File: src/rtl/hpdcache_params_pkg.sv
// HPDcache configuration defaults shared by cache sub-blocks.
// Only the write-buffer directory parameters are carried here.
package hpdcache_params_pkg;
    localparam int PARAM_WBUF_DIR_ENTRIES   = 16;
    localparam int PARAM_WBUF_TIMECNT_WIDTH = 4;
endpackage

File: src/rtl/hpdcache_wbuf_flush_pkg.sv
// Shared types and helpers for the WBUF flush controller.
package hpdcache_wbuf_flush_pkg;
    typedef enum logic [1:0] {
        WBUF_FREE = 2'd0,
        WBUF_OPEN = 2'd1,
        WBUF_PEND = 2'd2,
        WBUF_SENT = 2'd3
    } wbuf_state_e;

    // Index width, never narrower than one bit even for a single entry.
    function automatic int idx_w(input int n);
        return (n > 1) ? $clog2(n) : 1;
    endfunction
endpackage

File: src/rtl/hpdcache_wbuf_flush_if.sv
// Memory write-request / acknowledge channel of the WBUF flush controller.
interface hpdcache_wbuf_flush_if #(
    parameter int IDX_W = 4
);
    logic             mem_req_valid;
    logic             mem_req_ready;
    logic [IDX_W-1:0] mem_req_idx;
    logic             mem_ack_valid;
    logic [IDX_W-1:0] mem_ack_idx;

    modport master (
        output mem_req_valid,
        output mem_req_idx,
        input  mem_req_ready,
        input  mem_ack_valid,
        input  mem_ack_idx
    );

    modport slave (
        input  mem_req_valid,
        input  mem_req_idx,
        output mem_req_ready,
        output mem_ack_valid,
        output mem_ack_idx
    );
endinterface

File: src/rtl/hpdcache_wbuf_flush_arb.sv
// PEND-entry arbiter: fixed lowest-index priority, or round-robin when
// HPDCACHE_WBUF_FLUSH_RR_EN is defined. The selection is frozen while stalled.
module hpdcache_wbuf_flush_arb #(
    parameter int N     = 16,
    parameter int IDX_W = 4
) (
    input  logic             clk_i,
    input  logic             rst_i,
    input  logic [N-1:0]     pend_i,
    input  logic             ready_i,
    output logic             valid_o,
    output logic [IDX_W-1:0] idx_o
);
    logic             hold_q;
    logic [IDX_W-1:0] hold_idx_q;
    logic [IDX_W-1:0] sel_idx;

    assign valid_o = |pend_i;

`ifdef HPDCACHE_WBUF_FLUSH_RR_EN
    logic [IDX_W-1:0] ptr_q;

    always_comb begin
        logic found;
        int   j;
        sel_idx = '0;
        found   = 1'b0;
        for (int k = 0; k < N; k++) begin
            j = (int'(ptr_q) + k) % N;
            if (!found && pend_i[j]) begin
                sel_idx = IDX_W'(j);
                found   = 1'b1;
            end
        end
    end

    always_ff @(posedge clk_i or posedge rst_i) begin
        if (rst_i) begin
            ptr_q <= '0;
        end else if (valid_o && ready_i) begin
            ptr_q <= (int'(idx_o) == N - 1) ? '0 : idx_o + IDX_W'(1);
        end
    end
`else
    always_comb begin
        sel_idx = '0;
        for (int k = N - 1; k >= 0; k--) begin
            if (pend_i[k]) sel_idx = IDX_W'(k);
        end
    end
`endif

    // A stalled request keeps its index even if a better candidate appears.
    assign idx_o = hold_q ? hold_idx_q : sel_idx;

    always_ff @(posedge clk_i or posedge rst_i) begin
        if (rst_i) hold_q <= 1'b0;
        else       hold_q <= valid_o & ~ready_i;
    end

    always_ff @(posedge clk_i) begin
        hold_idx_q <= idx_o;
    end
endmodule

File: src/rtl/hpdcache_wbuf_flush_ctrl.sv
// WBUF directory flush controller: FREE -> OPEN -> PEND -> SENT -> FREE per entry.
// Define HPDCACHE_WBUF_FLUSH_RR_EN for round-robin flush arbitration.
module hpdcache_wbuf_flush_ctrl
    import hpdcache_wbuf_flush_pkg::*;
#(
    parameter int DIR_ENTRIES   = hpdcache_params_pkg::PARAM_WBUF_DIR_ENTRIES,
    parameter int TIMECNT_WIDTH = hpdcache_params_pkg::PARAM_WBUF_TIMECNT_WIDTH,
    localparam int IDX_W = idx_w(DIR_ENTRIES),
    localparam int TW    = (TIMECNT_WIDTH > 0) ? TIMECNT_WIDTH : 1
) (
    input  logic                 clk_i,
    input  logic                 rst_i,
    input  logic                 alloc_req_i,
    output logic                 alloc_gnt_o,
    output logic [IDX_W-1:0]     alloc_idx_o,
    input  logic                 wr_hit_i,
    input  logic [IDX_W-1:0]     wr_idx_i,
    input  logic                 flush_all_i,
    input  logic [TW-1:0]        cfg_threshold_i,
    hpdcache_wbuf_flush_if.master mem,
    output logic                 empty_o,
    output logic                 full_o
);
    wbuf_state_e            state_q [DIR_ENTRIES];
    wbuf_state_e            state_d [DIR_ENTRIES];
    logic [TW-1:0]          timer_q [DIR_ENTRIES];
    logic [TW-1:0]          timer_d [DIR_ENTRIES];
    logic [DIR_ENTRIES-1:0] free_vec;
    logic [DIR_ENTRIES-1:0] pend_vec;
    logic                   req_hs;

    always_comb begin
        for (int i = 0; i < DIR_ENTRIES; i++) begin
            free_vec[i] = (state_q[i] == WBUF_FREE);
            pend_vec[i] = (state_q[i] == WBUF_PEND);
        end
    end

    always_comb begin
        alloc_idx_o = '0;
        for (int i = DIR_ENTRIES - 1; i >= 0; i--) begin
            if (free_vec[i]) alloc_idx_o = IDX_W'(i);
        end
    end

    assign full_o      = ~|free_vec;
    assign empty_o     = &free_vec;
    assign alloc_gnt_o = alloc_req_i & ~full_o;
    assign req_hs      = mem.mem_req_valid & mem.mem_req_ready;

    hpdcache_wbuf_flush_arb #(
        .N     (DIR_ENTRIES),
        .IDX_W (IDX_W)
    ) u_arb (
        .clk_i   (clk_i),
        .rst_i   (rst_i),
        .pend_i  (pend_vec),
        .ready_i (mem.mem_req_ready),
        .valid_o (mem.mem_req_valid),
        .idx_o   (mem.mem_req_idx)
    );

    // Per-entry next state; each event class can only match one entry state.
    always_comb begin
        for (int i = 0; i < DIR_ENTRIES; i++) begin
            state_d[i] = state_q[i];
            timer_d[i] = timer_q[i];
            unique case (state_q[i])
                WBUF_FREE: begin
                    if (alloc_gnt_o && alloc_idx_o == IDX_W'(i)) begin
                        state_d[i] = WBUF_OPEN;
                        timer_d[i] = '0;
                    end
                end
                WBUF_OPEN: begin
                    if (flush_all_i) begin
                        state_d[i] = WBUF_PEND;
                    end else if (wr_hit_i && wr_idx_i == IDX_W'(i)) begin
                        timer_d[i] = '0;
                    end else if ((TIMECNT_WIDTH == 0) || (timer_q[i] >= cfg_threshold_i)) begin
                        state_d[i] = WBUF_PEND;
                    end else if (timer_q[i] != '1) begin
                        timer_d[i] = timer_q[i] + TW'(1);
                    end
                end
                WBUF_PEND: begin
                    if (req_hs && mem.mem_req_idx == IDX_W'(i)) state_d[i] = WBUF_SENT;
                end
                WBUF_SENT: begin
                    if (mem.mem_ack_valid && mem.mem_ack_idx == IDX_W'(i)) state_d[i] = WBUF_FREE;
                end
                default: state_d[i] = WBUF_FREE;
            endcase
        end
    end

    always_ff @(posedge clk_i or posedge rst_i) begin
        if (rst_i) begin
            for (int i = 0; i < DIR_ENTRIES; i++) begin
                state_q[i] <= WBUF_FREE;
                timer_q[i] <= '0;
            end
        end else begin
            for (int i = 0; i < DIR_ENTRIES; i++) begin
                state_q[i] <= state_d[i];
                timer_q[i] <= timer_d[i];
            end
        end
    end

`ifndef SYNTHESIS
    always_ff @(posedge clk_i) begin
        if (!rst_i && wr_hit_i && int'(wr_idx_i) < DIR_ENTRIES) begin
            assert (state_q[wr_idx_i] == WBUF_OPEN)
            else $warning("wbuf: write hit on non-OPEN entry %0d ignored", wr_idx_i);
        end
        if (!rst_i && mem.mem_ack_valid && int'(mem.mem_ack_idx) < DIR_ENTRIES) begin
            assert (state_q[mem.mem_ack_idx] == WBUF_SENT)
            else $warning("wbuf: ack to non-SENT entry %0d ignored", mem.mem_ack_idx);
        end
    end
`endif
endmodule
File: src/flat_wrapper.sv
// flat-port wrapper written by rule: the top's interface ports become plain ports
module hpdcache_wbuf_flush_ctrl_flat import hpdcache_wbuf_flush_pkg::*;
#(
    parameter int DIR_ENTRIES   = hpdcache_params_pkg::PARAM_WBUF_DIR_ENTRIES,
    parameter int TIMECNT_WIDTH = hpdcache_params_pkg::PARAM_WBUF_TIMECNT_WIDTH,
    localparam int IDX_W = idx_w(DIR_ENTRIES),
    localparam int TW    = (TIMECNT_WIDTH > 0) ? TIMECNT_WIDTH : 1
)
  (clk_i, rst_i, alloc_req_i, alloc_gnt_o, alloc_idx_o, wr_hit_i, wr_idx_i, flush_all_i, cfg_threshold_i, empty_o, full_o, mem_mem_req_valid, mem_mem_req_idx, mem_mem_req_ready, mem_mem_ack_valid, mem_mem_ack_idx);
  hpdcache_wbuf_flush_if mem_i ();
  input  logic clk_i;
  input  logic rst_i;
  input  logic alloc_req_i;
  output logic alloc_gnt_o;
  output logic [IDX_W-1:0] alloc_idx_o;
  input  logic wr_hit_i;
  input  logic [IDX_W-1:0] wr_idx_i;
  input  logic flush_all_i;
  input  logic [TW-1:0] cfg_threshold_i;
  output logic empty_o;
  output logic full_o;
  output wire logic [$bits(mem_i.mem_req_valid)-1:0] mem_mem_req_valid;
  output wire logic [$bits(mem_i.mem_req_idx)-1:0] mem_mem_req_idx;
  input wire logic [$bits(mem_i.mem_req_ready)-1:0] mem_mem_req_ready;
  input wire logic [$bits(mem_i.mem_ack_valid)-1:0] mem_mem_ack_valid;
  input wire logic [$bits(mem_i.mem_ack_idx)-1:0] mem_mem_ack_idx;
  assign mem_mem_req_valid = mem_i.mem_req_valid;
  assign mem_mem_req_idx = mem_i.mem_req_idx;
  assign mem_i.mem_req_ready = mem_mem_req_ready;
  assign mem_i.mem_ack_valid = mem_mem_ack_valid;
  assign mem_i.mem_ack_idx = mem_mem_ack_idx;
  hpdcache_wbuf_flush_ctrl #(.DIR_ENTRIES(DIR_ENTRIES), .TIMECNT_WIDTH(TIMECNT_WIDTH)) u_core (.clk_i(clk_i), .rst_i(rst_i), .alloc_req_i(alloc_req_i), .alloc_gnt_o(alloc_gnt_o), .alloc_idx_o(alloc_idx_o), .wr_hit_i(wr_hit_i), .wr_idx_i(wr_idx_i), .flush_all_i(flush_all_i), .cfg_threshold_i(cfg_threshold_i), .mem(mem_i), .empty_o(empty_o), .full_o(full_o));
endmodule
File: config.mk
export PLATFORM = asap7
export DESIGN_NAME = hpdcache_wbuf_flush_ctrl_flat
export DESIGN_NICKNAME = d
export VERILOG_FILES = /design/src/rtl/hpdcache_params_pkg.sv /design/src/rtl/hpdcache_wbuf_flush_pkg.sv /design/src/rtl/hpdcache_wbuf_flush_if.sv /design/src/rtl/hpdcache_wbuf_flush_arb.sv /design/src/rtl/hpdcache_wbuf_flush_ctrl.sv /design/src/flat_wrapper.sv
export SDC_FILE = /design/constraint.sdc
export NUM_CORES = 1
export LEC_CHECK = 0
export BUFFER_PORTS_ARGS = -buffer_cell BUFx2_ASAP7_75t_R
export CELL_PAD_IN_SITES_DETAIL_PLACEMENT = 0
export CELL_PAD_IN_SITES_GLOBAL_PLACEMENT = 2
export CORE_MARGIN = 1
export CORE_UTILIZATION = 45
export CORNER = TC
export CTS_CLUSTER_DIAMETER = 40
export DETAILED_ROUTE_END_ITERATION = 16
export GPL_ROUTABILITY_DRIVEN = 0
export PLACE_DENSITY = 0.88
export REMOVE_ABC_BUFFERS = 1
export SLEW_MARGIN = 15
export SYNTH_ARGS = -nofsm -noshare
export SYNTH_HDL_FRONTEND = slang
export SYNTH_SLANG_ARGS = --single-unit
File: constraint.sdc
# times in ps, capacitances in fF
create_clock -name clk_i -period 560 [get_ports clk_i]
set_input_delay 112 -clock clk_i [delete_from_list [all_inputs] [get_ports clk_i]]
set_output_delay 112 -clock clk_i [all_outputs]
set_load 2 [all_outputs]
* Yosys cells after proc, flatten, opt, wreduce, memory -nomap -nowiden
Index checks and enable logic that the tools add are counted.
Storage, ports and cells: register bits 101, input port bits 19, output and inout port bits 12, logic and storage cells 699
Operators by class: $add $sub $neg 16, $lt $le $gt $ge 16, equality and inequality tests 252, mux-type cells 241, bitwise gates (word level) 4, reduce and logical (&&, ||, !) cells 136
Operators by type and width (count):
- 4-bit 2-to-1 mux | 113
- 2-bit 2-to-1 mux | 96
- 5-bit AND reduction | 32
- 4-bit == test (second input constant) | 32
- 2-bit one-hot mux with 4 select lines | 16
- 4-bit one-hot mux with 2 select lines | 16
- 2-bit != test (second input constant) | 48
- 3-bit by 2-bit != test with 1-bit output (second input constant) | 32
- 4-bit by 1-bit adder with 4-bit output (second input constant) | 16
- 2-bit == test (second input constant) | 32
- 4-bit by 3-bit == test with 1-bit output (second input constant) | 16
- 4-bit greater-or-equal comparator | 16
- 1-bit logical AND | 64
- 4-bit != test (second input constant) | 16
- 3-bit by 1-bit != test with 1-bit output (second input constant) | 16
- 3-bit != test (second input constant) | 16
- 2-bit by 1-bit == test with 1-bit output (second input constant) | 16
- 4-bit by 2-bit == test with 1-bit output (second input constant) | 8
- 2-bit logical NOT | 16
- 2-bit by 1-bit != test with 1-bit output (second input constant) | 16
- 2-bit nonzero test | 16
- 16-bit OR reduction | 2
- 4-bit by 1-bit == test with 1-bit output (second input constant) | 4
- 4-bit logical NOT | 4
- 4 further kinds | 6

* Logic depth before layout (Yosys ltp)
Gate-level depths: netlist of run 1.
word-level depth 22, gate-level depth with buffers 10, mapped depth without buffers 9

* By module
A second synthesis of run 1 with hierarchy kept.
Unflattened totals: cell total of the unflattened synthesis 917, area, all modules 114.847 um^2
Modules (own cells, without submodules):
- hpdcache_wbuf_flush_ctrl | times used 1, cells an instance 864, area each 109.292 um^2, seq. area each 36.392 um^2
- hpdcache_wbuf_flush_arb | times used 1, cells an instance 53, area each 5.555 um^2, seq. area each 1.545 um^2

* Worst setup path after synthesis of run 1
Ideal clock, no wire load.
kind input -> register, start point input cfg_threshold_i[1], end point register u_core.timer_q[34] (netlist bit), library setup time 20.0 ps, arrival time 374.2 ps, data required time 540.0 ps, path slack 165.8 ps, stages 9, buffers on the path 1, path through BUFx3 > AO222x2 > OA211x2 > MAJx2 > OA21x2 > AO32x1 > NAND2x1 > XNOR2x2 > NOR2x1
Between the ends: word-level cells in the longest chain between the ends 3
RTL lines:
- from (decl) | line flat_wrapper.sv:19 | input logic [TW-1:0] cfg_threshold_i;
- 4-bit greater-or-equal comparator | line hpdcache_wbuf_flush_ctrl.sv:80 | end else if ((TIMECNT_WIDTH == 0) || (timer_q[i] >= cfg_threshold_i)) begin
- 3-bit by 2-bit != test with 1-bit output (no line)
- 5-bit AND reduction (no line)
- to (signal, indexed assignment) | line hpdcache_wbuf_flush_ctrl.sv:106 | timer_q[i] <= timer_d[i];
- to (decl) | line hpdcache_wbuf_flush_ctrl.sv:26 | logic [TW-1:0] timer_q [DIR_ENTRIES];
No other way between the ends. A chain may end at the register's enable or synchronous reset.

* Final worst setup path of run 1
start point register u_core.state_q[9] (netlist bit), end point output mem_mem_req_idx[0]
Between the ends: word-level cells in the longest chain between the ends 14
RTL lines:
- from (decl) | line hpdcache_wbuf_flush_ctrl.sv:24 | wbuf_state_e state_q [DIR_ENTRIES];
- from (signal, indexed assignment) | line hpdcache_wbuf_flush_ctrl.sv:105 | state_q[i] <= state_d[i];
- 2-bit == test | line hpdcache_wbuf_flush_ctrl.sv:35 | pend_vec[i] = (state_q[i] == WBUF_PEND);
- 4-bit 2-to-1 mux (12 in series) | line hpdcache_wbuf_flush_arb.sv:48 | if (pend_i[k]) sel_idx = IDX_W'(k);
- 4-bit 2-to-1 mux | line hpdcache_wbuf_flush_arb.sv:54 | assign idx_o = hold_q ? hold_idx_q : sel_idx;
- to (decl) | line flat_wrapper.sv:23 | output wire logic [$bits(mem_i.mem_req_idx)-1:0] mem_mem_req_idx;
No other way between the ends.

==> flow_summary.json, run 1 <==
{
  "status": "finished clean",
  "n_antenna_cell": 0,
  "yosys-top-cells-count": "101 x INVx1_ASAP7_75t_R, 97 x DFFASRHQNx1_ASAP7_75t_R, 70 x NAND2x1_ASAP7_75t_R",
  "initial_drt_pass_iterations": 3,
  "clkTransAtPathRegs_ps": 31,
  "slew-limit-headroom_pct": 31.8,
  "fp.dieW_um": 17.9,
  "grt_first_pass_wirelength_um": 4100,
  "ant_nets": 0,
  "sw_frac_of_total_pct": 45.8,
  "die_y_um": 17.9,
  "synth_area_per_cell_um2": 0.129,
  "cts-hold-fix-buffers": 0,
  "cts_setup_buffers": 0,
  "netlist_top_cells_area": "DFFASRHQNx1_ASAP7_75t_R 32%, NAND2x1_ASAP7_75t_R 5.4%, AND2x2_ASAP7_75t_R 4.4%",
  "cts_num_sinks": 101,
  "slowest_stage": "DFFASRHQNx1_ASAP7_75t_R",
  "cts_root_buf": "BUFx4_ASAP7_75t_R",
  "ctsLongestPathBuffers": 2,
  "async_flop_share_pct": 96.0,
  "worstHoldPathCells": 1,
  "synthesis_to_layout_area_growth_pct": 7.07,
  "cell_internal_power_dissipation_w": 0.000713,
  "post_synth_inst_count": 881,
  "dpl.hpwl_um": 2080,
  "worst_ep_arrival_time_ps": 385,
  "setup_viol_count_final": 0,
  "final-max-slew-violation-count": 0,
  "floorplan.io_pins": 31,
  "ys_seq_area_share_pct": 33.4,
  "power.static_leakage_nw": 84.1,
  "synth.ff_latch_count": 101,
  "area_of_the_die_um2": 320,
  "r2r_cells": 7,
  "power.total_w": 0.00132,
  "synth_top_area_share_pct": 32.4,
  "synth.yosys.warnings": 1,
  "critPathMaxFanout": 7,
  "clkLatencyLatePin_ps": 70,
  "max-vdd-ir-drop_mv": 3.81,
  "floorplan.rows": 58,
  "timing.fmax_mhz": 2010,
  "grt_use_total_pct": 10.1,
  "fillers": 1359,
  "cts-buffers-inserted": 9,
  "worst_hold_path_type": "reg -> reg",
  "dominantRegCellSynth": "DFFASRHQNx1_ASAP7_75t_R",
  "power.sequential.fraction_pct": 35.2,
  "initial_utilization_pct": 45.8,
  "yosys.cell_count.top_type": "INVx1_ASAP7_75t_R",
  "remaining_drc_errors": 0,
  "fin_crit_sh_pct": 88.7,
  "holdWs_ps": 56.4,
  "power.switching_w": 0.000603,
  "cp.required_ps": 448,
  "worst-slew-pin-transition_ps": 218,
  "grt_start_max_net_pins": 65,
  "worst_clock_skew_ps": 6.73,
  "drt_wl_total_um": 2700,
  "setup-tns-final_ps": 0,
  "grt_setup_unrepaired": "false",
  "minimum_clock_period_after_layout_ps": 497,
  "core_area_um2": 248,
  "critical_path.cell_chain": "INVx1 -> AOI22x1 -> AO222x2 -> AO221x1 -> OA21x2 -> INVx1 -> BUFx2",
  "syn_area_um2": 113,
  "share_comb_of_total_power_pct": 56.2,
  "placement.io_buffers": 30,
  "nNetsFinal": 999,
  "post_drt_wl_per_cell_um": 2.45,
  "final_hold_viol_count": 0,
  "slowest_delay_ps": 91,
  "post_cts_resize_count": 0,
  "multi_input_area_um2": 67.1,
  "drive_above_1_share_pct": 26.6,
  "cts_tree": "done",
  "maxCapViolations": 0,
  "cp_common_cell": "INVx1_ASAP7_75t_R",
  "clock_power_share_pct": 8.6,
  "worstSetupStartpointType": "register",
  "vias": 8767,
  "crit_path_end_kind": "output pin",
  "yosysUniqueCellTypes": 46,
  "regArea_um2": 37.9,
  "synth_top_cell_by_area": "DFFASRHQNx1_ASAP7_75t_R",
  "overflow_left_after_global_routing": 0,
  "dr.first_iter.drc_count": 185,
  "via_count_of_the_first_global_routing_pass": 7407,
  "vias_per_cell": 7.96,
  "cellPowerDensity_nw_per_um2": 10800,
  "worstSetupPathType": "reg -> out",
  "total_number_of_h_tree_levels": 3
}
==> registers in the layout (all words and copies together) (netlist names) <==
| name | count |
|---|---|
| u_core.u_arb.hold_idx_q | 4 |
| u_core.u_arb.hold_q | 1 |
| u_core.timer_q | 64 |
| u_core.state_q | 32 |
==> critical path: cells and delay by family, from the launching register on <==
family | cells | cell delay, ps
AO/OA/AOI/OAI | 4 | 128
buffers and inverters | 3 | 94
flip-flops | 1 | 91
==> layout by cell type, fill, tap and decap left out, types with 5 or more instances in the layout <==
master	n
NAND2x1_ASAP7_75t_R	70
BUFx4_ASAP7_75t_R	9
DFFASRHQNx1_ASAP7_75t_R	97
BUFx2_ASAP7_75t_R	32
AOI221x1_ASAP7_75t_R	5
AO22x1_ASAP7_75t_R	22
OR4x1_ASAP7_75t_R	12
AND3x1_ASAP7_75t_R	45
OAI21x1_ASAP7_75t_R	21
AOI211x1_ASAP7_75t_R	7
INVx1_ASAP7_75t_R	100
OA21x2_ASAP7_75t_R	40
AND2x2_ASAP7_75t_R	57
OR2x2_ASAP7_75t_R	23
AOI22x1_ASAP7_75t_R	7
TIEHIx1_ASAP7_75t_R	97
BUFx3_ASAP7_75t_R	5
OR3x1_ASAP7_75t_R	29
AO221x1_ASAP7_75t_R	9
MAJx2_ASAP7_75t_R	25
AO32x1_ASAP7_75t_R	16
AND4x1_ASAP7_75t_R	23
OR5x1_ASAP7_75t_R	5
AO21x1_ASAP7_75t_R	49
INVx3_ASAP7_75t_R	5
NOR2x1_ASAP7_75t_R	55
OA211x2_ASAP7_75t_R	25
AOI21x1_ASAP7_75t_R	33
XNOR2x2_ASAP7_75t_R	16
==> stage by stage <==
| step | cells | cell area, um^2 | utilization (%) | worst slack [ps] |
|---|---|---|---|---|
| global route | 1101 | 121 | 49.0 | 50.3 |
| floorplan | 934 | 114 | - | 178 |
| global placement | 1085 | 120 | 48.4 | 106 |
| detailed placement | 1085 | 120 | 48.4 | 101 |
| finish | 1101 | 121 | 49.0 | 63.4 |
| CTS | 1101 | 121 | 49.0 | 65.7 |
==> power groups by stage <==
stage / Clock, W / Combinational, W / Sequential, W
4_1_cts: 0.000115 / 0.000736 / 0.000463
5_1_grt: 0.000121 / 0.000772 / 0.000473
3_5_place_dp: 0 / 0.000735 / 0.000470
2_1_floorplan: 0 / 0.000630 / 0.000448
6_report: 0.000113 / 0.000739 / 0.000464
3_3_place_gp: 0 / 0.000731 / 0.000470
==> kinds of logic (layout without fill, tap and decap cells) <==
logic type / after synthesis / after routing / synth area share, %
XOR/XNOR: 19 / 19 / 2.72
adder cells (fa/ha/maj): 25 / 25 / 2.89
buffers and inverters: 149 / 157 / 7.44
AO/OA/AOI/OAI: 254 / 254 / 26.7
AND/OR/NAND/NOR: 332 / 332 / 26.8
other: 1 / 97 / 0.0385
flip-flops: 101 / 101 / 33.4
==> metal layers <==
metal	vias to the layer above	GRT usage [%]	wire length [um]
M1	3208	-	-
M6	0	0	0
M4	25	2.11	232
M2	5066	25.7	1110
M3	468	20.1	1330
M5	0	1.41	29
M7	-	0	0
==> path summary, 6_finish.rpt <==
check | startpoint | endpoint | slack (ps)
worst max-delay path | u_core.state_q[9] | mem_mem_req_idx[0] | 63
worst min-delay path | u_core.timer_q[39] | u_core.timer_q[39] | 56
worst max register to register | u_core.state_q[30] | u_core.timer_q[28] | 138
worst min register to register | u_core.timer_q[39] | u_core.timer_q[39] | 56
max in group asynchronous | rst_i | u_core.state_q[19] | 361
min in group asynchronous | rst_i | u_core.timer_q[55] | 77
==> layout make-up <==
class,count,share of cell area (%)
Multi-Input combinational cell,630,55.2
Inverter,106,3.91
Clock inverter,5,0.360
Tie cell,97,3.49
Tap cell,116,2.78
Timing Repair Buffer,35,2.16
Sequential cell,101,31.2
Clock buffer,11,0.876
No activity file was read; power rests on OpenSTA's default activity.
==> run 2: changes to the inputs <==
--- a/config.mk
+++ b/config.mk
@@ -9,13 +9,14 @@
 export CELL_PAD_IN_SITES_DETAIL_PLACEMENT = 0
 export CELL_PAD_IN_SITES_GLOBAL_PLACEMENT = 2
 export CORE_MARGIN = 1
-export CORE_UTILIZATION = 45
+export CORE_UTILIZATION = 46
 export CORNER = TC
 export CTS_CLUSTER_DIAMETER = 40
 export DETAILED_ROUTE_END_ITERATION = 16
 export GPL_ROUTABILITY_DRIVEN = 0
-export PLACE_DENSITY = 0.88
+export PLACE_DENSITY = 0.9
 export REMOVE_ABC_BUFFERS = 1
+export SKIP_LAST_GASP = 1
 export SLEW_MARGIN = 15
 export SYNTH_ARGS = -nofsm -noshare
 export SYNTH_HDL_FRONTEND = slang
==> run 2 against run 1 <==
First-iteration DRC count rose by 15%. Total power increased by 0.74%. Core utilization grew 1.3 points. Critical path type unchanged. Sequential power barely moved. Largest power group unchanged. Final area barely moved. Clock-buffer cell count is 1 higher.
==> flow_summary.json, run 2 (synthesis gave the netlist of run 1 again) <==
{
  "floorplan.io_pins": 31,
  "die_y_um": 17.7,
  "worstSetupPathType": "reg -> out",
  "grt_first_pass_wirelength_um": 4090,
  "pre_cts_ws_ps": 96.5,
  "placement.io_buffers": 30,
  "worstSetupStartpointType": "register",
  "clkTransAtPathRegs_ps": 30,
  "via_count_of_the_first_global_routing_pass": 7523,
  "dr_wl_m3_um": 1330,
  "maxCapViolations": 0,
  "layout_common_cells": "100 x INVx1_ASAP7_75t_R, 97 x DFFASRHQNx1_ASAP7_75t_R, 97 x TIEHIx1_ASAP7_75t_R",
  "crit_path_end_kind": "output pin",
  "minimum_clock_period_after_layout_ps": 498,
  "max-vdd-ir-drop_mv": 3.79,
  "power.sequential.fraction_pct": 35.0,
  "total_number_of_h_tree_levels": 3,
  "cp.required_ps": 448,
  "post_drt_wl_per_cell_um": 2.47,
  "synthesis_to_layout_area_growth_pct": 6.99,
  "cell_internal_power_dissipation_w": 0.000720,
  "fin_crit_sh_pct": 89.0,
  "number_of_flip_flops_in_the_largest_register": 64,
  "holdWs_ps": 56.5,
  "initial_utilization_pct": 47.1,
  "mostFrequentLayoutCell": "INVx1_ASAP7_75t_R",
  "final-max-slew-violation-count": 0,
  "detail_route.wirelength.m2_um": 1080,
  "floorplan.rows": 57,
  "sw_frac_of_total_pct": 45.7,
  "vias_per_cell": 8.00,
  "power.static_leakage_nw": 84.1,
  "initial_drt_pass_iterations": 4,
  "wl_m4_um": 250,
  "largest_register": "u_core.timer_q",
  "dr.first_iter.drc_count": 213,
  "cts_tree": "done",
  "final_hold_viol_count": 0,
  "slew-limit-headroom_pct": 30.5,
  "drive_above_1_share_pct": 26.4,
  "area_of_the_die_um2": 314,
  "cts-hold-fix-buffers": 0,
  "grt_start_max_net_pins": 57,
  "grt_setup_unrepaired": "false",
  "dpl.hpwl_um": 2070,
  "cts-buffers-inserted": 9,
  "regArea_um2": 37.9,
  "critPathMaxFanout": 9,
  "nNetsFinal": 996,
  "n_antenna_cell": 0,
  "ant_nets": 0,
  "fp.dieW_um": 17.7,
  "worst_clock_skew_ps": 6.74,
  "fillers": 1353,
  "cellPowerDensity_nw_per_um2": 10900,
  "core_area_um2": 241,
  "cts_num_sinks": 101,
  "ctsLongestPathBuffers": 2,
  "setup-tns-final_ps": 0,
  "overflow_left_after_global_routing": 0,
  "cts_setup_buffers": 0,
  "share_comb_of_total_power_pct": 55.9,
  "drt_wl_total_um": 2710,
  "vias": 8765,
  "postLayoutSetupSlackWorst_ps": 61.8,
  "grt_use_total_pct": 10.2,
  "post_cts_resize_count": 0,
  "clkLatencyLatePin_ps": 71,
  "status": "finished clean",
  "worst-slew-pin-transition_ps": 222,
  "timing.fmax_mhz": 2010,
  "leading_registers_by_flop_count": "u_core.timer_q: 64 flops, u_core.state_q: 32 flops, u_core.u_arb.hold_idx_q: 4 flops",
  "multi_input_area_um2": 67.1,
  "cts_root_buf": "BUFx4_ASAP7_75t_R",
  "setup_viol_count_final": 0,
  "clock_power_share_pct": 9.1,
  "power.switching_w": 0.000606,
  "worst_ep_arrival_time_ps": 386,
  "remaining_drc_errors": 0,
  "worst_hold_path_type": "reg -> reg",
  "power.total_w": 0.00133
}
-- run 2: cell types whose count changed in the layout (fill, tap and decap cells not counted), sizes merged --
cell / delta
INV: -1
BUF: -2
-- run 2: final timing paths --
check | from | depth (start not counted) | endpoint | slack (ps)
worst min register to register | u_core.timer_q[35] | 1 | u_core.timer_q[35] | 56
max in group asynchronous | rst_i | 3 | u_core.timer_q[61] | 385
worst max register to register | u_core.state_q[30] | 7 | u_core.timer_q[28] | 131
worst max-delay path | u_core.state_q[30] | 7 | mem_mem_req_idx[1] | 62
min in group asynchronous | rst_i | 2 | u_core.timer_q[14] | 63
worst min-delay path | u_core.timer_q[35] | 1 | u_core.timer_q[35] | 56
-- run 2: stage by stage --
step | area [um^2] | util, % | cells
final | 121 | 50.4 | 1096
after global routing | 121 | 50.4 | 1096
after CTS | 121 | 50.4 | 1096
after detailed placement | 120 | 49.7 | 1080
after global placement | 120 | 49.7 | 1080
after floorplan | 114 | - | 934
-- run 2: metal layers --
| metal | GRT usage, % | share of wire, % | up-vias |
|---|---|---|---|
| M7 | 0 | 0 | - |
| M5 | 1.70 | 1.5 | 0 |
| M2 | 25.5 | 40 | 5010 |
| M3 | 20.5 | 49 | 511 |
| M1 | - | - | 3202 |
| M6 | 0 | 0 | 0 |
| M4 | 2.03 | 9.2 | 42 |
-- run 2: power by group through the flow --
stage | logic, W | clock network (W) | registers (W)
3_5_place_dp | 0.000736 | 0 | 0.000468
3_3_place_gp | 0.000735 | 0 | 0.000469
4_1_cts | 0.000738 | 0.000124 | 0.000462
5_1_grt | 0.000775 | 0.000129 | 0.000472
6_report | 0.000742 | 0.000121 | 0.000463
2_1_floorplan | 0.000630 | 0 | 0.000448
-- run 2: cell type report --
type / count / share of cell area (%)
tap: 114 / 2.74
sequential: 101 / 31.2
clock inverter: 4 / 0.324
tie: 97 / 3.49
timing repair buffer: 32 / 1.99
multi-input combinational: 630 / 55.2
clock buffer: 12 / 1.06
inverter: 106 / 3.91
-- run 2: worst max-delay path, stage by stage, from the launching register on --
cell                     delay, ps
DFFASRHQNx1_ASAP7_75t_R         97
INVx2_ASAP7_75t_R               30
OA21x2_ASAP7_75t_R              35
OA21x2_ASAP7_75t_R              31
OA211x2_ASAP7_75t_R             30
AOI221x1_ASAP7_75t_R            34
INVx2_ASAP7_75t_R               29
BUFx2_ASAP7_75t_R               28
